The PDK used here is IHP SG13G2 with a modified .lib file: the timing, capacitance and power values were changed, while the .lef, .gds and wire RC files are unchanged. All results below are for the modified .lib, and differ from what the original PDK gives.

==> src/rtl/axi_read_arbiter_pkg.sv <==
// Shared types and constants for the two-requester AXI3 read arbiter.
package axi_arb_pkg;

    typedef enum logic [1:0] {
        IDLE = 2'd0,
        ADDR = 2'd1,
        DATA = 2'd2
    } state_t;

    localparam logic REQ_ICACHE = 1'b0;
    localparam logic REQ_DCACHE = 1'b1;

    localparam int DEF_ADDR_W = 32;
    localparam int DEF_DATA_W = 32;
    localparam int DEF_LEN_W  = 4;

    function automatic logic [1:0] id_to_onehot(input logic id);
        return id ? 2'b10 : 2'b01;
    endfunction

endpackage

==> src/rtl/axi_read_arbiter_if.sv <==
// Bundles both requester read ports and the shared memory-side read port.
interface axi_read_arbiter_if #(
    parameter int ADDR_W = axi_arb_pkg::DEF_ADDR_W,
    parameter int DATA_W = axi_arb_pkg::DEF_DATA_W,
    parameter int LEN_W  = axi_arb_pkg::DEF_LEN_W
) ();
    logic [ADDR_W-1:0] r0_araddr, r1_araddr;
    logic [LEN_W-1:0]  r0_arlen, r1_arlen;
    logic              r0_arvalid, r1_arvalid;
    logic              r0_arready, r1_arready;
    logic [DATA_W-1:0] r0_rdata, r1_rdata;
    logic              r0_rlast, r1_rlast;
    logic              r0_rvalid, r1_rvalid;
    logic              r0_rready, r1_rready;

    logic [ADDR_W-1:0] m_araddr;
    logic [LEN_W-1:0]  m_arlen;
    logic              m_arvalid, m_arready;
    logic [DATA_W-1:0] m_rdata;
    logic              m_rlast, m_rvalid, m_rready;

    // Arbiter view: target of the requesters, initiator toward memory.
    modport slave (
        input  r0_araddr, r1_araddr, r0_arlen, r1_arlen, r0_arvalid, r1_arvalid,
        input  r0_rready, r1_rready,
        output r0_arready, r1_arready, r0_rdata, r1_rdata, r0_rlast, r1_rlast,
        output r0_rvalid, r1_rvalid,
        output m_araddr, m_arlen, m_arvalid, m_rready,
        input  m_arready, m_rdata, m_rlast, m_rvalid
    );

    // Environment view: the cache controllers plus the memory port.
    modport master (
        output r0_araddr, r1_araddr, r0_arlen, r1_arlen, r0_arvalid, r1_arvalid,
        output r0_rready, r1_rready,
        input  r0_arready, r1_arready, r0_rdata, r1_rdata, r0_rlast, r1_rlast,
        input  r0_rvalid, r1_rvalid,
        input  m_araddr, m_arlen, m_arvalid, m_rready,
        output m_arready, m_rdata, m_rlast, m_rvalid
    );
endinterface

==> src/rtl/axi_read_arbiter_rr.sv <==
// Two-way round-robin pick: a lone requester wins, a tie goes to the one not served last.
module rr_arbiter_2 (
    input  logic [1:0] valid,
    input  logic       last_grant,
    output logic       pick,
    output logic       any
);
    always_comb begin
        any  = |valid;
        pick = 1'b0;
        if (valid == 2'b11) begin
            pick = ~last_grant;
        end else if (valid[1] && !valid[0]) begin
            pick = 1'b1;
        end
    end
endmodule

==> src/rtl/axi_read_arbiter.sv <==
// Shares one AXI3 read port between I-cache (req 0) and D-cache (req 1) refills,
// one burst at a time, with flush-driven draining of I-side bursts.
module axi_read_arbiter
    import axi_arb_pkg::*;
#(
    parameter int ADDR_W = DEF_ADDR_W,
    parameter int DATA_W = DEF_DATA_W,
    parameter int LEN_W  = DEF_LEN_W
) (
    input  logic               clk,
    input  logic               rst,
    axi_read_arbiter_if.slave  bus,
    input  logic               flush,
    output logic [1:0]         grant,
    output logic               protocol_err
);
    state_t            state_reg;
    logic              owner_reg;
    logic              last_grant_reg;
    logic              drain_reg;
    logic              err_reg;
    logic              m_arvalid_reg;
    logic [1:0]        grant_reg;
    logic [ADDR_W-1:0] addr_reg;
    logic [LEN_W-1:0]  len_reg;
    logic [LEN_W-1:0]  beat_cnt_reg;

    logic pick, any, in_data, drain, owner_rready, beat, accept;

    rr_arbiter_2 u_rr (
        .valid      ({bus.r1_arvalid, bus.r0_arvalid}),
        .last_grant (last_grant_reg),
        .pick       (pick),
        .any        (any)
    );

    // Gating with rst keeps arready low while reset is held, even though state is IDLE.
    assign accept  = rst && (state_reg == IDLE) && any;
    assign in_data = (state_reg == DATA);
    // A flush in the same cycle takes effect at once, before drain_reg catches up.
    assign drain   = drain_reg ||
                     (flush && (state_reg != IDLE) && (owner_reg == REQ_ICACHE));
    assign owner_rready = owner_reg ? bus.r1_rready : bus.r0_rready;
    assign beat    = in_data && bus.m_rvalid && bus.m_rready;

    assign bus.r0_arready = accept && (pick == REQ_ICACHE);
    assign bus.r1_arready = accept && (pick == REQ_DCACHE);

    assign bus.m_araddr  = addr_reg;
    assign bus.m_arlen   = len_reg;
    assign bus.m_arvalid = m_arvalid_reg;
    assign bus.m_rready  = in_data && (drain || owner_rready);

    assign bus.r0_rvalid = in_data && (owner_reg == REQ_ICACHE) && bus.m_rvalid && !drain;
    assign bus.r1_rvalid = in_data && (owner_reg == REQ_DCACHE) && bus.m_rvalid;
    assign bus.r0_rdata  = (in_data && owner_reg == REQ_ICACHE) ? bus.m_rdata : '0;
    assign bus.r1_rdata  = (in_data && owner_reg == REQ_DCACHE) ? bus.m_rdata : '0;
    assign bus.r0_rlast  = in_data && (owner_reg == REQ_ICACHE) && bus.m_rlast;
    assign bus.r1_rlast  = in_data && (owner_reg == REQ_DCACHE) && bus.m_rlast;

    assign grant        = grant_reg;
    assign protocol_err = err_reg;

    always_ff @(posedge clk or negedge rst) begin
        if (!rst) begin
            state_reg      <= IDLE;
            owner_reg      <= REQ_ICACHE;
            last_grant_reg <= REQ_DCACHE;
            drain_reg      <= 1'b0;
            err_reg        <= 1'b0;
            m_arvalid_reg  <= 1'b0;
            grant_reg      <= 2'b00;
            addr_reg       <= '0;
            len_reg        <= '0;
            beat_cnt_reg   <= '0;
        end else begin
            case (state_reg)
                IDLE: begin
                    if (any) begin
                        state_reg     <= ADDR;
                        owner_reg     <= pick;
                        addr_reg      <= pick ? bus.r1_araddr : bus.r0_araddr;
                        len_reg       <= pick ? bus.r1_arlen : bus.r0_arlen;
                        beat_cnt_reg  <= '0;
                        grant_reg     <= id_to_onehot(pick);
                        m_arvalid_reg <= 1'b1;
                    end
                end
                ADDR: begin
                    drain_reg <= drain;
                    if (bus.m_arready) begin
                        m_arvalid_reg <= 1'b0;
                        state_reg     <= DATA;
                    end
                end
                DATA: begin
                    drain_reg <= drain;
                    if (beat) begin
                        beat_cnt_reg <= beat_cnt_reg + 1'b1;
                        if (bus.m_rlast) begin
                            if (beat_cnt_reg != len_reg) err_reg <= 1'b1;
                            state_reg      <= IDLE;
                            grant_reg      <= 2'b00;
                            last_grant_reg <= owner_reg;
                            drain_reg      <= 1'b0;
                        end else if (beat_cnt_reg == len_reg) begin
                            err_reg <= 1'b1;
                        end
                    end
                end
                default: state_reg <= IDLE;
            endcase
        end
    end
endmodule

==> src/flat_wrapper.sv <==
// flat-port wrapper written by rule: the top's interface ports become plain ports
module axi_read_arbiter_flat import axi_arb_pkg::*;
#(
    parameter int ADDR_W = DEF_ADDR_W,
    parameter int DATA_W = DEF_DATA_W,
    parameter int LEN_W  = DEF_LEN_W
)
  (clk, rst, flush, grant, protocol_err, bus_r0_araddr, bus_r1_araddr, bus_r0_arlen, bus_r1_arlen, bus_r0_arvalid, bus_r1_arvalid, bus_r0_rready, bus_r1_rready, bus_r0_arready, bus_r1_arready, bus_r0_rdata, bus_r1_rdata, bus_r0_rlast, bus_r1_rlast, bus_r0_rvalid, bus_r1_rvalid, bus_m_araddr, bus_m_arlen, bus_m_arvalid, bus_m_rready, bus_m_arready, bus_m_rdata, bus_m_rlast, bus_m_rvalid);
  axi_read_arbiter_if #(.ADDR_W(ADDR_W), .DATA_W(DATA_W), .LEN_W(LEN_W)) bus_i ();
  input  logic clk;
  input  logic rst;
  input  logic flush;
  output logic [1:0] grant;
  output logic protocol_err;
  input wire logic [$bits(bus_i.r0_araddr)-1:0] bus_r0_araddr;
  input wire logic [$bits(bus_i.r1_araddr)-1:0] bus_r1_araddr;
  input wire logic [$bits(bus_i.r0_arlen)-1:0] bus_r0_arlen;
  input wire logic [$bits(bus_i.r1_arlen)-1:0] bus_r1_arlen;
  input wire logic [$bits(bus_i.r0_arvalid)-1:0] bus_r0_arvalid;
  input wire logic [$bits(bus_i.r1_arvalid)-1:0] bus_r1_arvalid;
  input wire logic [$bits(bus_i.r0_rready)-1:0] bus_r0_rready;
  input wire logic [$bits(bus_i.r1_rready)-1:0] bus_r1_rready;
  output wire logic [$bits(bus_i.r0_arready)-1:0] bus_r0_arready;
  output wire logic [$bits(bus_i.r1_arready)-1:0] bus_r1_arready;
  output wire logic [$bits(bus_i.r0_rdata)-1:0] bus_r0_rdata;
  output wire logic [$bits(bus_i.r1_rdata)-1:0] bus_r1_rdata;
  output wire logic [$bits(bus_i.r0_rlast)-1:0] bus_r0_rlast;
  output wire logic [$bits(bus_i.r1_rlast)-1:0] bus_r1_rlast;
  output wire logic [$bits(bus_i.r0_rvalid)-1:0] bus_r0_rvalid;
  output wire logic [$bits(bus_i.r1_rvalid)-1:0] bus_r1_rvalid;
  output wire logic [$bits(bus_i.m_araddr)-1:0] bus_m_araddr;
  output wire logic [$bits(bus_i.m_arlen)-1:0] bus_m_arlen;
  output wire logic [$bits(bus_i.m_arvalid)-1:0] bus_m_arvalid;
  output wire logic [$bits(bus_i.m_rready)-1:0] bus_m_rready;
  input wire logic [$bits(bus_i.m_arready)-1:0] bus_m_arready;
  input wire logic [$bits(bus_i.m_rdata)-1:0] bus_m_rdata;
  input wire logic [$bits(bus_i.m_rlast)-1:0] bus_m_rlast;
  input wire logic [$bits(bus_i.m_rvalid)-1:0] bus_m_rvalid;
  assign bus_i.r0_araddr = bus_r0_araddr;
  assign bus_i.r1_araddr = bus_r1_araddr;
  assign bus_i.r0_arlen = bus_r0_arlen;
  assign bus_i.r1_arlen = bus_r1_arlen;
  assign bus_i.r0_arvalid = bus_r0_arvalid;
  assign bus_i.r1_arvalid = bus_r1_arvalid;
  assign bus_i.r0_rready = bus_r0_rready;
  assign bus_i.r1_rready = bus_r1_rready;
  assign bus_r0_arready = bus_i.r0_arready;
  assign bus_r1_arready = bus_i.r1_arready;
  assign bus_r0_rdata = bus_i.r0_rdata;
  assign bus_r1_rdata = bus_i.r1_rdata;
  assign bus_r0_rlast = bus_i.r0_rlast;
  assign bus_r1_rlast = bus_i.r1_rlast;
  assign bus_r0_rvalid = bus_i.r0_rvalid;
  assign bus_r1_rvalid = bus_i.r1_rvalid;
  assign bus_m_araddr = bus_i.m_araddr;
  assign bus_m_arlen = bus_i.m_arlen;
  assign bus_m_arvalid = bus_i.m_arvalid;
  assign bus_m_rready = bus_i.m_rready;
  assign bus_i.m_arready = bus_m_arready;
  assign bus_i.m_rdata = bus_m_rdata;
  assign bus_i.m_rlast = bus_m_rlast;
  assign bus_i.m_rvalid = bus_m_rvalid;
  axi_read_arbiter #(.ADDR_W(ADDR_W), .DATA_W(DATA_W), .LEN_W(LEN_W)) u_core (.clk(clk), .rst(rst), .bus(bus_i), .flush(flush), .grant(grant), .protocol_err(protocol_err));
endmodule
==> config.mk <==
export PLATFORM = ihp-sg13g2
export DESIGN_NAME = axi_read_arbiter_flat
export DESIGN_NICKNAME = d
export VERILOG_FILES = /design/src/rtl/axi_read_arbiter_pkg.sv /design/src/rtl/axi_read_arbiter_if.sv /design/src/rtl/axi_read_arbiter_rr.sv /design/src/rtl/axi_read_arbiter.sv /design/src/flat_wrapper.sv
export SDC_FILE = /design/constraint.sdc
export NUM_CORES = 1
export LEC_CHECK = 0
export BUFFER_PORTS_ARGS = -buffer_cell sg13g2_buf_2
export CAP_MARGIN = 20
export CORE_MARGIN = 24
export CORE_UTILIZATION = 47
export DETAILED_ROUTE_END_ITERATION = 6
export GPL_TIMING_DRIVEN = 0
export LIB_FILES = /design/modified/sg13g2_stdcell_typ_1p20V_25C.lib
export PLACE_DENSITY = 0.95
export SYNTH_ARGS = -nofsm -noshare
export SYNTH_HDL_FRONTEND = slang
export SYNTH_SLANG_ARGS = --single-unit
==> constraint.sdc <==
create_clock -name clk -period 2.4 [get_ports clk]
set_input_delay 0.12 -clock clk [delete_from_list [all_inputs] [get_ports clk]]
set_output_delay 0.12 -clock clk [all_outputs]
set_load 0.01 [all_outputs]
==> ihp-sg13g2_excerpts/config.mk <==
# Excerpt of ihp-sg13g2/config.mk
# A value set with ?= is a default, which the design's own settings replace.
export DONT_USE_CELLS += \
sg13g2_lgcp_1 \
sg13g2_sighold \
sg13g2_slgcp_1 \
sg13g2_dfrbp_2
export IO_PLACER_V ?= Metal2
export IO_PLACER_H ?= Metal3
export MIN_ROUTING_LAYER    ?= Metal2
export MAX_ROUTING_LAYER    ?= Metal5
==> ihp-sg13g2_excerpts/tech.lef <==
# Excerpt of ihp-sg13g2/lef/sg13g2_tech.lef
LAYER Metal1
  TYPE ROUTING ;
  DIRECTION HORIZONTAL ;
  PITCH 0.42 ;
  WIDTH 0.16 ;
END Metal1
LAYER Metal2
  TYPE ROUTING ;
  DIRECTION VERTICAL ;
  PITCH 0.48 ;
  WIDTH 0.20 ;
END Metal2
LAYER Metal3
  TYPE ROUTING ;
  DIRECTION HORIZONTAL ;
  PITCH 0.42 ;
  WIDTH 0.20 ;
END Metal3
LAYER Metal4
  TYPE ROUTING ;
  DIRECTION VERTICAL ;
  PITCH 0.48 ;
  WIDTH 0.20 ;
END Metal4
LAYER Metal5
  TYPE ROUTING ;
  DIRECTION HORIZONTAL ;
  PITCH 0.42 ;
  WIDTH 0.20 ;
END Metal5
# Excerpt of ihp-sg13g2/lef/sg13g2_stdcell.lef
SITE CoreSite
  CLASS CORE ;
  SIZE 0.48 BY 3.78 ;
END CoreSite
==> ihp-sg13g2_excerpts/setRC.tcl <==
# Excerpt of ihp-sg13g2/setRC.tcl
# kohm/um and pF/um, for estimates until the routed wires are extracted.
set_layer_rc -layer Metal2 -resistance 2.53519E-03 -capacitance 1.69121E-04
set_layer_rc -layer Metal3 -resistance 1.54329E-03 -capacitance 1.82832E-04
set_layer_rc -layer Metal4 -resistance 6.31424E-04 -capacitance 1.66454E-04
set_layer_rc -layer Metal5 -resistance 6.84051E-04 -capacitance 8.57431E-05
set_wire_rc -signal -resistance 2.07259E-03 -capacitance 1.73072E-04
set_wire_rc -clock -resistance 2.48603E-03 -capacitance 1.44812E-04
==> ihp-sg13g2_excerpts/modified/cells.lib <==
/* Modified .lib (not the original IHP SG13G2 values) */
/* Excerpt of the modified library that the flow read. It holds, for a selection of cell families,
   the type with the most instances after synthesis of run 1. Some cells of the worst setup path
   after synthesis of run 1 are included. Delay tables are given for some arcs of that path, cut to
   the rows and columns near its slews and loads. Where several tables fit an arc's edges, the
   slowest sets its delay; tables that set no delay on this path are left out. The other tables are
   samples, cut to their first index points. Other cells, attributes and tables are omitted. */
/* /design/modified/sg13g2_stdcell_typ_1p20V_25C.lib (modified) */
library (sg13g2_stdcell_typ_1p20V_25C) {
  delay_model : table_lookup;
  capacitive_load_unit (1,pf);
  leakage_power_unit : "1pW";
  time_unit : "1ns";
  voltage_unit : "1V";
  nom_voltage : 1.2;
  power_lut_template (POWER_7x7ds1) {
    variable_1 : input_transition_time;
    variable_2 : total_output_net_capacitance;
  }
  lu_table_template (TIMING_DELAY_7x7ds1) {
    variable_1 : input_net_transition;
    variable_2 : total_output_net_capacitance;
  }
  power_lut_template (passive_POWER_7x1ds1) {
    variable_1 : input_transition_time;
  }
  cell (sg13g2_a21oi_1) {
    area : 9.072;
    cell_leakage_power : 56.0937;
    pin (Y) {
      direction : "output";
      function : "!((A1*A2)+B1)";
      max_capacitance : 0.3;
    }
    pin (A1) {
      direction : "input";
      capacitance : 0.00213988;
    }
    pin (A2) {
      direction : "input";
      capacitance : 0.00216514;
    }
    pin (B1) {
      direction : "input";
      capacitance : 0.00204359;
    }
  }
  cell (sg13g2_a221oi_1) {
    area : 14.5152;
    pin (Y) {
      direction : "output";
      function : "!((A1*A2)+(B1*B2)+C1)";
      max_capacitance : 0.3;
      timing () {
        related_pin : "A1";
        timing_sense : negative_unate;
        timing_type : combinational;
        when : "(A2 * B1 * !B2 * !C1)";
        cell_rise (TIMING_DELAY_7x7ds1) {
          index_1 ("0.0186, 0.0966");
          index_2 ("0.001, 0.0234");
          values ( \
            "0.103586, 0.298129", \
            "0.131083, 0.327666" \
          );
        }
      }
    }
    pin (A1) {
      direction : "input";
      capacitance : 0.00210625;
    }
    pin (A2) {
      direction : "input";
      capacitance : 0.00213175;
    }
    pin (B1) {
      direction : "input";
      capacitance : 0.00207642;
    }
    pin (B2) {
      direction : "input";
      capacitance : 0.00214462;
    }
    pin (C1) {
      direction : "input";
      capacitance : 0.00202769;
    }
  }
  cell (sg13g2_and2_1) {
    area : 9.072;
    cell_leakage_power : 50.9157;
    pin (X) {
      direction : "output";
      function : "(A*B)";
      max_capacitance : 0.3;
      timing () {
        related_pin : "A";
        timing_sense : positive_unate;
        timing_type : combinational;
        cell_rise (TIMING_DELAY_7x7ds1) {
          index_1 ("0.0186, 0.0966");
          index_2 ("0.001, 0.0234, 0.039");
          values ( \
            "0.0576788, 0.117521, 0.155543", \
            "0.0856839, 0.146373, 0.184329" \
          );
        }
      }
      internal_power () {
        related_pin : "B";
        rise_power (POWER_7x7ds1) {
          index_1 ("0.0186, 0.0966, 0.174");
          index_2 ("0.001, 0.0234, 0.039");
          values ( \
            "0.00667488, 0.00701866, 0.00702067", \
            "0.00646429, 0.00677204, 0.00685432", \
            "0.00642592, 0.00668246, 0.00671215" \
          );
        }
      }
    }
    pin (A) {
      direction : "input";
      capacitance : 0.00175437;
    }
    pin (B) {
      direction : "input";
      capacitance : 0.00174992;
    }
  }
  cell (sg13g2_buf_1) {
    area : 7.2576;
    cell_leakage_power : 38.6109;
    pin (X) {
      direction : "output";
      function : "A";
      max_capacitance : 0.3;
    }
    pin (A) {
      direction : "input";
      capacitance : 0.00174281;
    }
  }
  cell (sg13g2_buf_4) {
    area : 14.5152;
    pin (X) {
      direction : "output";
      function : "A";
      max_capacitance : 1.2;
      timing () {
        related_pin : "A";
        timing_sense : positive_unate;
        timing_type : combinational;
        cell_rise (TIMING_DELAY_7x7ds1) {
          index_1 ("0.0966, 0.174");
          index_2 ("0.001, 0.0936");
          values ( \
            "0.159838, 0.268883", \
            "0.201738, 0.314294" \
          );
        }
      }
    }
    pin (A) {
      direction : "input";
      capacitance : 0.00285066;
    }
  }
  cell (sg13g2_dfrbpq_1) {
    area : 48.9888;
    cell_leakage_power : 285.889;
    pin (Q) {
      direction : "output";
      function : "IQ";
      max_capacitance : 0.3;
      timing () {
        related_pin : "CLK";
        timing_sense : non_unate;
        timing_type : rising_edge;
        cell_fall (TIMING_DELAY_7x7ds1) {
          index_1 ("0.0186, 0.0966, 0.174");
          index_2 ("0.001, 0.0234");
          values ( \
            "0.137314, 0.186115", \
            "0.170786, 0.219699", \
            "0.193288, 0.242175" \
          );
        }
      }
    }
    pin (CLK) {
      direction : "input";
      capacitance : 0.00232653;
      internal_power () {
        rise_power (passive_POWER_7x1ds1) {
          index_1 ("0.0186, 0.0966, 0.174");
          values ( \
            "0.00994212, 0.00959445, 0.00961821" \
          );
        }
      }
    }
    pin (D) {
      direction : "input";
      capacitance : 0.00119248;
    }
    pin (RESET_B) {
      direction : "input";
      capacitance : 0.00427279;
    }
    ff (IQ,IQN) {
      clear : "RESET_B'";
      clocked_on : "CLK";
      next_state : "D";
    }
  }
  cell (sg13g2_inv_1) {
    area : 5.4432;
    cell_leakage_power : 29.6115;
    pin (Y) {
      direction : "output";
      function : "!(A)";
      max_capacitance : 0.3;
      timing () {
        related_pin : "A";
        timing_sense : negative_unate;
        timing_type : combinational;
        cell_rise (TIMING_DELAY_7x7ds1) {
          index_1 ("0.0186, 0.0966");
          index_2 ("0.001, 0.0234, 0.039");
          values ( \
            "0.0195365, 0.0806521, 0.12173", \
            "0.0378417, 0.12101, 0.163725" \
          );
        }
      }
    }
    pin (A) {
      direction : "input";
      capacitance : 0.00278143;
    }
  }
  cell (sg13g2_mux2_1) {
    area : 18.144;
    cell_leakage_power : 91.1454;
    pin (X) {
      direction : "output";
      function : "(!S*A0)+(S*A1)";
      max_capacitance : 0.3;
      timing () {
        related_pin : "S";
        timing_sense : negative_unate;
        timing_type : combinational;
        when : "(A0 * !A1)";
        cell_fall (TIMING_DELAY_7x7ds1) {
          index_1 ("0.0186, 0.0966, 0.174");
          index_2 ("0.001, 0.0234");
          values ( \
            "0.182961, 0.270183", \
            "0.227029, 0.314156", \
            "0.255111, 0.342082" \
          );
        }
      }
    }
    pin (A0) {
      direction : "input";
      capacitance : 0.00214102;
    }
    pin (A1) {
      direction : "input";
      capacitance : 0.00222115;
    }
    pin (S) {
      direction : "input";
      capacitance : 0.00388874;
    }
  }
  cell (sg13g2_nand2_1) {
    area : 7.2576;
    cell_leakage_power : 30.8733;
    pin (Y) {
      direction : "output";
      function : "!(A*B)";
      max_capacitance : 0.3;
      internal_power () {
        related_pin : "B";
        rise_power (POWER_7x7ds1) {
          index_1 ("0.0186, 0.0966");
          index_2 ("0.001, 0.0234, 0.039");
          values ( \
            "0.00149616, 0.00160932, 0.00159039", \
            "0.00137915, 0.00150491, 0.00150889" \
          );
        }
      }
    }
    pin (A) {
      direction : "input";
      capacitance : 0.00216445;
    }
    pin (B) {
      direction : "input";
      capacitance : 0.00223359;
    }
  }
  cell (sg13g2_nand3b_1) {
    area : 12.7008;
    pin (Y) {
      direction : "output";
      function : "!(!A_N*B*C)";
      max_capacitance : 0.3;
      timing () {
        related_pin : "A_N";
        timing_sense : positive_unate;
        timing_type : combinational;
        cell_rise (TIMING_DELAY_7x7ds1) {
          index_1 ("0.0186, 0.0966");
          index_2 ("0.001, 0.0234");
          values ( \
            "0.0614968, 0.13384", \
            "0.0989486, 0.172001" \
          );
        }
      }
    }
    pin (A_N) {
      direction : "input";
      capacitance : 0.00166692;
    }
    pin (B) {
      direction : "input";
      capacitance : 0.00222982;
    }
    pin (C) {
      direction : "input";
      capacitance : 0.00224238;
    }
  }
  cell (sg13g2_nor2_1) {
    area : 7.2576;
    cell_leakage_power : 58.8757;
    pin (Y) {
      direction : "output";
      function : "!(A+B)";
      max_capacitance : 0.3;
      timing () {
        related_pin : "A";
        timing_sense : negative_unate;
        timing_type : combinational;
        cell_rise (TIMING_DELAY_7x7ds1) {
          index_1 ("0.0186, 0.0966");
          index_2 ("0.001, 0.0234");
          values ( \
            "0.0335583, 0.138334", \
            "0.0524885, 0.163232" \
          );
        }
      }
    }
    pin (A) {
      direction : "input";
      capacitance : 0.00276702;
    }
    pin (B) {
      direction : "input";
      capacitance : 0.00265634;
    }
  }
  cell (sg13g2_o21ai_1) {
    area : 9.072;
    cell_leakage_power : 43.0576;
    pin (Y) {
      direction : "output";
      function : "!((A1+A2)*B1)";
      max_capacitance : 0.3;
      timing () {
        related_pin : "A1";
        timing_sense : negative_unate;
        timing_type : combinational;
        cell_rise (TIMING_DELAY_7x7ds1) {
          index_1 ("0.0186, 0.0966, 0.174");
          index_2 ("0.001, 0.0234, 0.039");
          values ( \
            "0.0581521, 0.194555, 0.287956", \
            "0.082953, 0.222748, 0.316395", \
            "0.0990791, 0.246876, 0.340865" \
          );
        }
      }
    }
    pin (A1) {
      direction : "input";
      capacitance : 0.0028321;
    }
    pin (A2) {
      direction : "input";
      capacitance : 0.0028061;
    }
    pin (B1) {
      direction : "input";
      capacitance : 0.00269609;
    }
  }
  cell (sg13g2_or2_1) {
    area : 9.072;
    pin (X) {
      direction : "output";
      function : "(A+B)";
      max_capacitance : 0.3;
      timing () {
        related_pin : "A";
        timing_sense : positive_unate;
        timing_type : combinational;
        cell_fall (TIMING_DELAY_7x7ds1) {
          index_1 ("0.0186, 0.0966");
          index_2 ("0.001, 0.0234");
          values ( \
            "0.0964374, 0.163671", \
            "0.126972, 0.19506" \
          );
        }
      }
    }
    pin (A) {
      direction : "input";
      capacitance : 0.00165406;
    }
    pin (B) {
      direction : "input";
      capacitance : 0.00153907;
    }
  }
  cell (sg13g2_or3_1) {
    area : 12.7008;
    cell_leakage_power : 76.8115;
    pin (X) {
      direction : "output";
      function : "(A+B+C)";
      max_capacitance : 0.3;
    }
    pin (A) {
      direction : "input";
      capacitance : 0.00173813;
    }
    pin (B) {
      direction : "input";
      capacitance : 0.00169351;
    }
    pin (C) {
      direction : "input";
      capacitance : 0.00161006;
    }
  }
  cell (sg13g2_xor2_1) {
    area : 14.5152;
    cell_leakage_power : 118.283;
    pin (X) {
      direction : "output";
      function : "(A^B)";
      max_capacitance : 0.3;
      timing () {
        related_pin : "A";
        timing_sense : non_unate;
        timing_type : combinational;
        cell_rise (TIMING_DELAY_7x7ds1) {
          index_1 ("0.0186, 0.0966, 0.174");
          index_2 ("0.001, 0.0234, 0.039");
          values ( \
            "0.0581389, 0.18876, 0.278223", \
            "0.0864662, 0.221529, 0.311283", \
            "0.103801, 0.249114, 0.339619" \
          );
        }
      }
    }
    pin (A) {
      direction : "input";
      capacitance : 0.00436641;
    }
    pin (B) {
      direction : "input";
      capacitance : 0.00390306;
    }
  }
}
Results with the modified .lib:
Use of the excerpt's cells after synthesis of run 1
{ "synth_cell_usage": {"columns": ["cell_type", "count", "total_area_um2"], "rows": [
  ["nand2_1", 78, 566.1],
  ["and2_1", 70, 635.0],
  ["dfrbpq_1", 49, 2400.5],
  ["buf_1", 19, 137.9],
  ["o21ai_1", 9, 81.6],
  ["nor2_1", 9, 65.3],
  ["xor2_1", 5, 72.6],
  ["a21oi_1", 4, 36.3],
  ["inv_1", 4, 21.8],
  ["mux2_1", 3, 54.4],
  ["a221oi_1", 2, 29.0],
  ["or3_1", 2, 25.4],
  ["or2_1", 2, 18.1],
  ["buf_4", 1, 14.5],
  ["nand3b_1", 1, 12.7],
  ["types not in the excerpt (9)", 94, 876.4],
  ["total", 352, 5047.7]
]} }

Cell delays on the worst setup path before layout of run 1
Ideal clock, no wire load.
{ "synth_launch": {"kind": "register to register", "launch_clock_arrival_ns": 0.0000} }
{ "synth_path_arcs": {"columns": ["cell_type", "pins", "edges", "input_transition_ns", "load_pF", "cell_delay_ns"], "rows": [
  ["dfrbpq_1", "CLK -> Q", "rise -> fall", 0.0000, 0.0171, 0.1644],
  ["or2_1", "A -> X", "fall -> fall", 0.0540, 0.0068, 0.1280],
  ["a221oi_1", "A1 -> Y", "fall -> rise", 0.0412, 0.0030, 0.1287],
  ["buf_4", "A -> X", "rise -> rise", 0.1040, 0.0164, 0.1820],
  ["nand3b_1", "A_N -> Y", "rise -> rise", 0.0528, 0.0108, 0.1096],
  ["mux2_1", "S -> X", "rise -> fall", 0.0711, 0.0012, 0.2134]
]} }
{ "synth_path_end": {"arrival_ns": 0.9261, "required_time_ns": 2.2888, "slack_ns": 1.3627} }

Results with the modified .lib:
==> Implementation_results.wiki, run 1 <==
{| class="wikitable"
! Metric !! Value
|-
| Tightest Hold Check Type || in2reg
|-
| Total area of multi-input combinational cells || 2440 sq um
|-
| Fillers || 425
|-
| Critical path depth || 9
|-
| TNS Setup || 0 ns
|-
| Detailed-routing iteration count for the pre-antenna-repair pass || 4
|-
| Cell taking the most area after synthesis || dfrbpq_1
|-
| CTS Buffer Depth || 2
|-
| Cell family with most CP delay || buffers and inverters
|-
| Inserted Clock Buffers || 9
|-
| Post-CTS Repair Setup Buffers || 0
|-
| Remaining routing DRC violations || 0
|-
| Routed length per placed instance || 30.5 microns
|-
| Worst setup endpoint || u_core.bus.m_araddr[3]$_DFFE_PN0P_
|-
| Mean Syn Cell Area || 14.3 sq um
|-
| Reg2Reg Setup Slack || 0.32 ns
|-
| Startpoint type of the worst setup path || flop
|-
| Wire length of the first global-routing pass || 27.9 mm
|-
| Total power after layout || 0.00306 W
|-
| H-tree depth reported by CTS || 3
|-
| Metal3 layer wire length in the routed design || 7.08 mm
|-
| Diode insertion count for antenna repair || 0
|-
| Total Routing Usage GR || 11.0%
|-
| Initial antenna violation count || 0
|-
| Share of Yosys cell area claimed by the top area cell type || 47.6%
|-
| Final Cycle Share || 86.6%
|-
| Outcome || finished clean
|-
| Post-detailed-route via-to-cell ratio || 5.61
|-
| Max Slew Vio Count || 0
|-
| Worst max-slew margin expressed relative to the limit || 87.7%
|-
| Final-report setup violation count || 0
|-
| Worst Setup End Kind || flop
|-
| Floorplan Core Area || 10100 sq um
|-
| Combinational share of power || 40.3%
|-
| WL Metal2 || 11.2 mm
|-
| Critical path launch point || u_core.state_reg[0]$_DFFE_PN0P_
|-
| Remaining global-route overflow || 0
|-
| Total wire length after detailed routing || 19.9 mm
|-
| Routability Congestion || 0.596
|-
| Number of placed I/O pins || 225
|-
| Gate count of the mapped netlist || 352
|-
| Cell area after technology mapping || 5050 sq um
|-
| Leakage power || 85.6 nW
|-
| CP dominant cell by count || buf_1
|-
| Count of vias placed by the detailed router || 3666
|-
| Clock Tree Root || buf_4
|-
| Maximum number of pins on one net before global-route repair || 9
|-
| Delay of the slowest critical-path stage || 0.55 ns
|-
| Fmax achieved || 0.481 GHz
|-
| Number of buffers and inverters on the critical path || 5
|-
| Minimum period implied by the final worst setup slack || 2.08 ns
|-
| Number of max-fanout violations in the final report || 0
|-
| Fraction of layout instances using a drive strength above 1 || 36.4%
|-
| Top fanout value on the critical path || 8
|-
| Final count of hold timing violations || 0
|-
| Worst endpoint data arrival time || 2.29 ns
|-
| TritonCTS clock tree || built
|-
| Sequential share of power || 51.2%
|-
| Post-detailed-placement half-perimeter wirelength || 15.8 mm
|-
| Sw power || 0.00104 W
|-
| Y dimension of the die || 152 microns
|-
| Insertion delay of the later-clocked pin in the worst-skew pair || 0.31 ns
|-
| Clock group share of total power || 8.5%
|-
| Maximum capacitance violations || 0
|-
| Crit Reg-Reg Startpoint || u_core.state_reg[0]$_DFFE_PN0P_
|-
| DRT antenna net count || 0
|-
| Flip-flop count of the largest register after layout || 32
|-
| Iteration-0 DRC count of the detailed router || 242
|-
| # rows || 26
|-
| Area added between synthesis and finish || 57.9%
|-
| Area of all sequential standard cells || 2400 sq um
|-
| Highest ir drop seen on vdd || 6.99 mV
|-
| Critical path data required time || 2.61 ns
|-
| Slowest cell on the critical path || dlygate4sd3_1
|-
| Most frequent cells in the layout || buf_2, nand2_1, nand3_1, and2_1
|-
| Switching part of the total || 33.8%
|-
| Syn nets || 466
|-
| Power per cell area || 384 nW/um^2
|-
| Starting density of the core || 49.8%
|-
| Worst Max-Slew Pin Slew || 0.310 ns
|-
| Internal power component || 0.00203 W
|-
| R2r worst-path depth || 9
|-
| Number of sinks driven by the clock tree || 49
|-
| Crit-path cells || nor2_1 > and3_1 > buf_2 > buf_1 > buf_1 > buf_1 > nand2_1 > nand3_1 > dlygate4sd3_1
|-
| Final #Nets || 762
|-
| Tapcells inserted || 0
|-
| Clock Pin Slew Worst Setup and Hold Paths || 0.07 ns
|-
| Buffers on Ports || 224
|-
| Leading post-synthesis cells by cell area || dfrbpq_1, nand3_1, and2_1, nand2_1, buf_1
|-
| Die X || 152 microns
|-
| Count of different cell masters after synthesis || 24
|-
| Metal4 Wirelength || 1.65 mm
|-
| Via count of the first global-routing pass || 3520
|-
| Proportion of synthesized chip area in sequential cells || 47.6%
|-
| Post-Route Skew || 0.00546 ns
|-
| Area of the die || 23000 sq um
|-
| Synthesis-stage register bit count || 49
|-
| Type of the worst setup path || reg2reg
|-
| Setup repair after global routing missed its margin || false
|-
| Endpoint of the worst-slack reg-to-reg timing path || u_core.bus.m_araddr[3]$_DFFE_PN0P_
|-
| Yosys warning count || 1
|-
| Leading cell type in the layout, fill and taps excluded || buf_2
|}
[Yosys cell counts (all sizes together)]
| cell type | number |
|---|---|
| a21oi | 4 |
| dfrbpq | 49 |
| or2 | 2 |
| and2 | 70 |
| nand3b | 1 |
| and3 | 2 |
| a21o | 2 |
| nor2 | 9 |
| o21ai | 9 |
| nand4 | 1 |
| buf | 24 |
| a221oi | 2 |
| mux2 | 3 |
| xnor2 | 1 |
| nand2b | 5 |
| nor2b | 2 |
| inv | 4 |
| xor2 | 5 |
| nand3 | 76 |
| nor4 | 1 |
| nand2 | 78 |
| or3 | 2 |
[tightest hold or removal path, cell delays in order]
cell     delay (ns)
buf_2          0.08
nand2_1        0.04
nand3_1        0.07
[logic make-up (layout without fill, tap and decap cells)]
| logic type | after synthesis | after routing | synth area share, % |
|---|---|---|---|
| and+or+nand+nor | 249 | 249 | 42.1 |
| DFF | 49 | 49 | 47.6 |
| buffers and inverters | 28 | 329 | 4.17 |
| AOI/OAI and AO/OA | 17 | 17 | 3.41 |
| xor gates and xnor gates | 6 | 6 | 1.73 |
| muxes | 3 | 3 | 1.08 |
[layout make-up]
cell class	instances	share of cell area, %
plain buffers	24	2.37
multi-input cells	275	30.6
flip-flops and latches	49	30.1
clock buffers	9	1.64
inverters	4	0.273
repair buffers	285	34.6
clock inverters	7	0.478
[worst min path at each step]
stage,startpoint,endpoint,slack (ns),depth (start not counted)
after global placement,u_core.protocol_err$_DFFE_PN0P_,u_core.protocol_err$_DFFE_PN0P_,0.24,2
after global routing,bus_r1_araddr[17],u_core.bus.m_araddr[17]$_DFFE_PN0P_,-0.02,3
after CTS,bus_r1_arlen[2],u_core.bus.m_arlen[2]$_DFFE_PN0P_,0.00004,3
after detailed placement,u_core.protocol_err$_DFFE_PN0P_,u_core.protocol_err$_DFFE_PN0P_,0.24,2
after floorplan,bus_m_arready,u_core.state_reg[0]$_DFFE_PN0P_,0.19,1
final,bus_r1_araddr[17],u_core.bus.m_araddr[17]$_DFFE_PN0P_,0.02,3
[what timing repair did]
item	CTS	global route
hold buffers	19	12
endpoints found under the hold margin	18	10
resized for setup	0	0
setup endpoints to repair	0	0
[power groups by stage]
stage | Sequential (W) | Combinational, W | Clock, W
2_1_floorplan | 0.00162 | 0.000502 | 0
6_report | 0.00157 | 0.00123 | 0.000262
4_1_cts | 0.00156 | 0.00118 | 0.000268
5_1_grt | 0.00159 | 0.00138 | 0.000295
3_3_place_gp | 0.00156 | 0.00106 | 0
3_5_place_dp | 0.00157 | 0.00115 | 0
[per-layer routing]
metal | up-vias | part of all wire (%) | track usage (%)
Metal1 | 1798 | - | -
Metal2 | 1685 | 56 | 30.4
Metal3 | 183 | 35 | 13.9
Metal4 | 0 | 8.3 | 1.64
Metal5 | - | 0 | 0
[per-stage QoR]
step	area (sq um)	hold slack, ns	setup WS, ns	instances	utilization, %
6_report	7970	0.0183	0.322	653	78.6
5_1_grt	7970	-0.0168	0.169	653	78.6
4_1_cts	7780	0.0000427	0.445	641	76.7
3_5_place_dp	7300	0.236	0.736	606	71.9
3_3_place_gp	7080	0.236	1.14	576	69.8
2_1_floorplan	5050	0.189	1.36	352	-
Note: power is estimated with default switching activity, not from simulation.
==> run 2, diff against run 1 <==
--- a/config.mk
+++ b/config.mk
@@ -5,10 +5,11 @@
 export SDC_FILE = /design/constraint.sdc
 export NUM_CORES = 1
 export LEC_CHECK = 0
+export ABC_AREA = 1
 export BUFFER_PORTS_ARGS = -buffer_cell sg13g2_buf_2
 export CAP_MARGIN = 20
 export CORE_MARGIN = 24
-export CORE_UTILIZATION = 47
+export CORE_UTILIZATION = 46
 export DETAILED_ROUTE_END_ITERATION = 6
 export GPL_TIMING_DRIVEN = 0
 export LIB_FILES = /design/modified/sg13g2_stdcell_typ_1p20V_25C.lib
Results with the modified .lib:
==> run 2 against run 1 <==
Sequential share of layout area down 1.4 points. Sequential cell count unchanged. Die area is 1.0% lower. Design area grew 4.8%. Global-route usage grew 2.1 points. Synthesized area fell by 3.6%. Total power grew 13%.
==> Implementation_results.wiki, run 2 <==
{| class="wikitable"
! Metric !! Value
|-
| TNS Setup || 0 ns
|-
| Maximum capacitance violations || 0
|-
| Post-detailed-route via-to-cell ratio || 5.87
|-
| Gate count of the mapped netlist || 352
|-
| Final-report setup violation count || 0
|-
| Cell taking the most area after synthesis || dfrbpq_1
|-
| Count of different cell masters after synthesis || 21
|-
| Top fanout value on the critical path || 8
|-
| DRT antenna net count || 0
|-
| Most frequent cells in the layout || buf_2, inv_1, nor2_1, dlygate4sd3_1, dfrbpq_1
|-
| Delay of the slowest critical-path stage || 0.60 ns
|-
| Iteration-0 DRC count of the detailed router || 470
|-
| Tightest Hold Check Type || in2reg
|-
| Ys flop type || dfrbpq_1
|-
| Post-detailed-placement half-perimeter wirelength || 15.7 mm
|-
| Wire length of the first global-routing pass || 31.4 mm
|-
| Max Slew Vio Count || 0
|-
| Number of max-fanout violations in the final report || 0
|-
| Startpoint type of the worst setup path || flop
|-
| Leading post-synthesis cells by cell area || dfrbpq_1, nor2_1, inv_1, a22oi_1, o21ai_1
|-
| Routed length per placed instance || 33.4 microns
|-
| Critical path data required time || 2.62 ns
|-
| H-tree depth reported by CTS || 3
|-
| Total power after layout || 0.00346 W
|-
| Most frequently used cell type in the post-synthesis netlist || inv_1
|-
| Worst endpoint data arrival time || 2.48 ns
|-
| CTS Buffer Depth || 2
|-
| Syn nets || 466
|-
| Clock Pin Slew Worst Setup and Hold Paths || 0.08 ns
|-
| Count of vias placed by the detailed router || 4018
|-
| Buffers on Ports || 224
|-
| Number of sinks driven by the clock tree || 49
|-
| Least setup slack across all paths after layout || 0.146 ns
|-
| Share of Yosys cell area claimed by the top area cell type || 49.3%
|-
| Yosys warning count || 1
|-
| Fillers || 317
|-
| Number of placed I/O pins || 225
|-
| Instance count after placement with tap cells included || 602
|-
| Leading post-synthesis cells by instance count || inv_1, nor2_1, dfrbpq_1
|-
| Clock Tree Root || buf_4
|-
| Detailed-routing iteration count for the pre-antenna-repair pass || 5
|-
| Remaining routing DRC violations || 0
|-
| Highest ir drop seen on vdd || 4.28 mV
|-
| Post-Route Skew || 0.0155 ns
|-
| Post-CTS Repair Setup Buffers || 0
|-
| Routability Congestion || 0.626
|-
| Slowest cell on the critical path || dlygate4sd3_1
|-
| Outcome || finished clean
|-
| Cell area after technology mapping || 4870 sq um
|-
| Tapcells inserted || 0
|-
| Starting density of the core || 48.2%
|-
| Inserted Clock Buffers || 9
|-
| Worst Setup End Kind || flop
|-
| Final Cycle Share || 93.9%
|-
| Leading cell type in the layout, fill and taps excluded || buf_2
|-
| Crit-path cells || nor2_2 > o21ai_1 > buf_8 > buf_1 > buf_8 > buf_1 > a22oi_1 > o21ai_1 > dlygate4sd3_1
|-
| Total Routing Usage GR || 13.0%
|-
| Worst setup slack after placement || 0.871 ns
|-
| Die X || 151 microns
|-
| Fmax achieved || 0.444 GHz
|-
| Remaining global-route overflow || 0
|-
| Minimum period implied by the final worst setup slack || 2.25 ns
|-
| Diode insertion count for antenna repair || 0
|-
| Worst Max-Slew Pin Slew || 0.326 ns
|-
| TritonCTS clock tree || built
|-
| Power per cell area || 415 nW/um^2
|-
| Proportion of synthesized chip area in sequential cells || 49.3%
|-
| Area added between synthesis and finish || 71.6%
|-
| # rows || 26
|-
| Setup repair after global routing missed its margin || false
|-
| Synthesis-stage register bit count || 49
|-
| Insertion delay of the later-clocked pin in the worst-skew pair || 0.34 ns
|-
| Initial antenna violation count || 0
|-
| Area of the die || 22800 sq um
|-
| Final #Nets || 794
|-
| Floorplan Core Area || 10100 sq um
|-
| Mean Syn Cell Area || 13.8 sq um
|-
| Flip-flop count of the largest register after layout || 32
|-
| Leakage power || 87.9 nW
|-
| Maximum number of pins on one net before global-route repair || 9
|-
| Worst max-slew margin expressed relative to the limit || 87.0%
|-
| Y dimension of the die || 151 microns
|-
| Final count of hold timing violations || 0
|-
| Via count of the first global-routing pass || 3888
|-
| Final cell count without fillers || 685
|-
| Fraction of layout instances using a drive strength above 1 || 35.9%
|-
| Type of the worst setup path || reg2reg
|-
| Total wire length after detailed routing || 22.9 mm
|}
run 2: cell count changes after synthesis, sizes merged, moves of 5 or more:
cell   before  now
nor3        0    5
nor2        9   82
buf        24   16
o21ai       9   42
nand2      78    7
inv         4   91
nand3      76    0
a22oi       0   37
and2       70    0
run 2: worst paths after layout:
check / start / to / slack, ns / cells after the start
worst min register to register: u_core.protocol_err$_DFFE_PN0P_ / u_core.protocol_err$_DFFE_PN0P_ / 0.26 / 1
max in group asynchronous: rst / u_core.beat_cnt_reg[2]$_DFFE_PN0P_ / 1.39 / 4
worst max-delay path: u_core.state_reg[0]$_DFFE_PN0P_ / u_core.bus.m_araddr[8]$_DFFE_PN0P_ / 0.15 / 9
min in group asynchronous: rst / u_core.grant[0]$_DFFE_PN0P_ / 0.18 / 2
worst max register to register: u_core.state_reg[0]$_DFFE_PN0P_ / u_core.bus.m_araddr[8]$_DFFE_PN0P_ / 0.15 / 9
worst min-delay path: bus_r0_araddr[18] / u_core.bus.m_araddr[18]$_DFFE_PN0P_ / 0.002 / 3
run 2: power by group:
part | total (W) | switching (W) | internal (W)
Combinational | 0.00155 | 0.000877 | 0.000673
Clock | 0.000287 | 0.000188 | 0.0000988
Sequential | 0.00163 | 0.000171 | 0.00146
run 2: routing by layer:
metal,global-route usage (%),vias to the layer above,wire length [microns],part of all wire [%]
Metal5,0.128,-,77,0.34
Metal4,1.56,4,2370,10
Metal3,20.7,335,10700,47
Metal2,31.1,1865,9740,43
Metal1,-,1814,-,-
run 2: cells by family (layout without fill, tap and decap cells):
kind of cell    count (synthesis)  after routing  synth area share [%]
buf+inv                       107            440                  14.3
simple gates                  101            101                  16.4
compound gates                 88             88                  17.9
flops                          49             49                  49.3
xor+xnor                        7              7                  2.09
run 2: per-stage QoR:
stage / utilization [%] / area, sq um / hold WS (ns)
after CTS: 82.4 / 8320 / 0.000987
final: 82.7 / 8350 / 0.00214
after global routing: 82.7 / 8350 / -0.0228
after floorplan: - / 4870 / 0.206
after detailed placement: 70.2 / 7090 / 0.244
after global placement: 68.4 / 6900 / 0.243
run 2: repair_timing:
item / in CTS / in global routing
hold buffers: 65 / 2
gates resized for setup: 0 / 0
hold endpoints to repair: 36 / 2
endpoints found under the setup margin: 0 / 0
run 2: worst max-delay path: cells and delay by family, from the launching register on:
family                 cells  cell delay (ns)
AOI/OAI and AO/OA          3             0.32
buffers and inverters      5             1.56
DFF                        1             0.22
and+or+nand+nor            1             0.07
run 2: cell type report:
type                    count  area, sq um  area share [%]
clock buffers               9          131            1.56
multi-input cells         196         1770            21.2
plain buffers              16          198            2.37
inverters                  91          499            5.97
clock inverters             7         38.1           0.456
flip-flops and latches     49         2400            28.7
repair buffers            317         3310            39.7
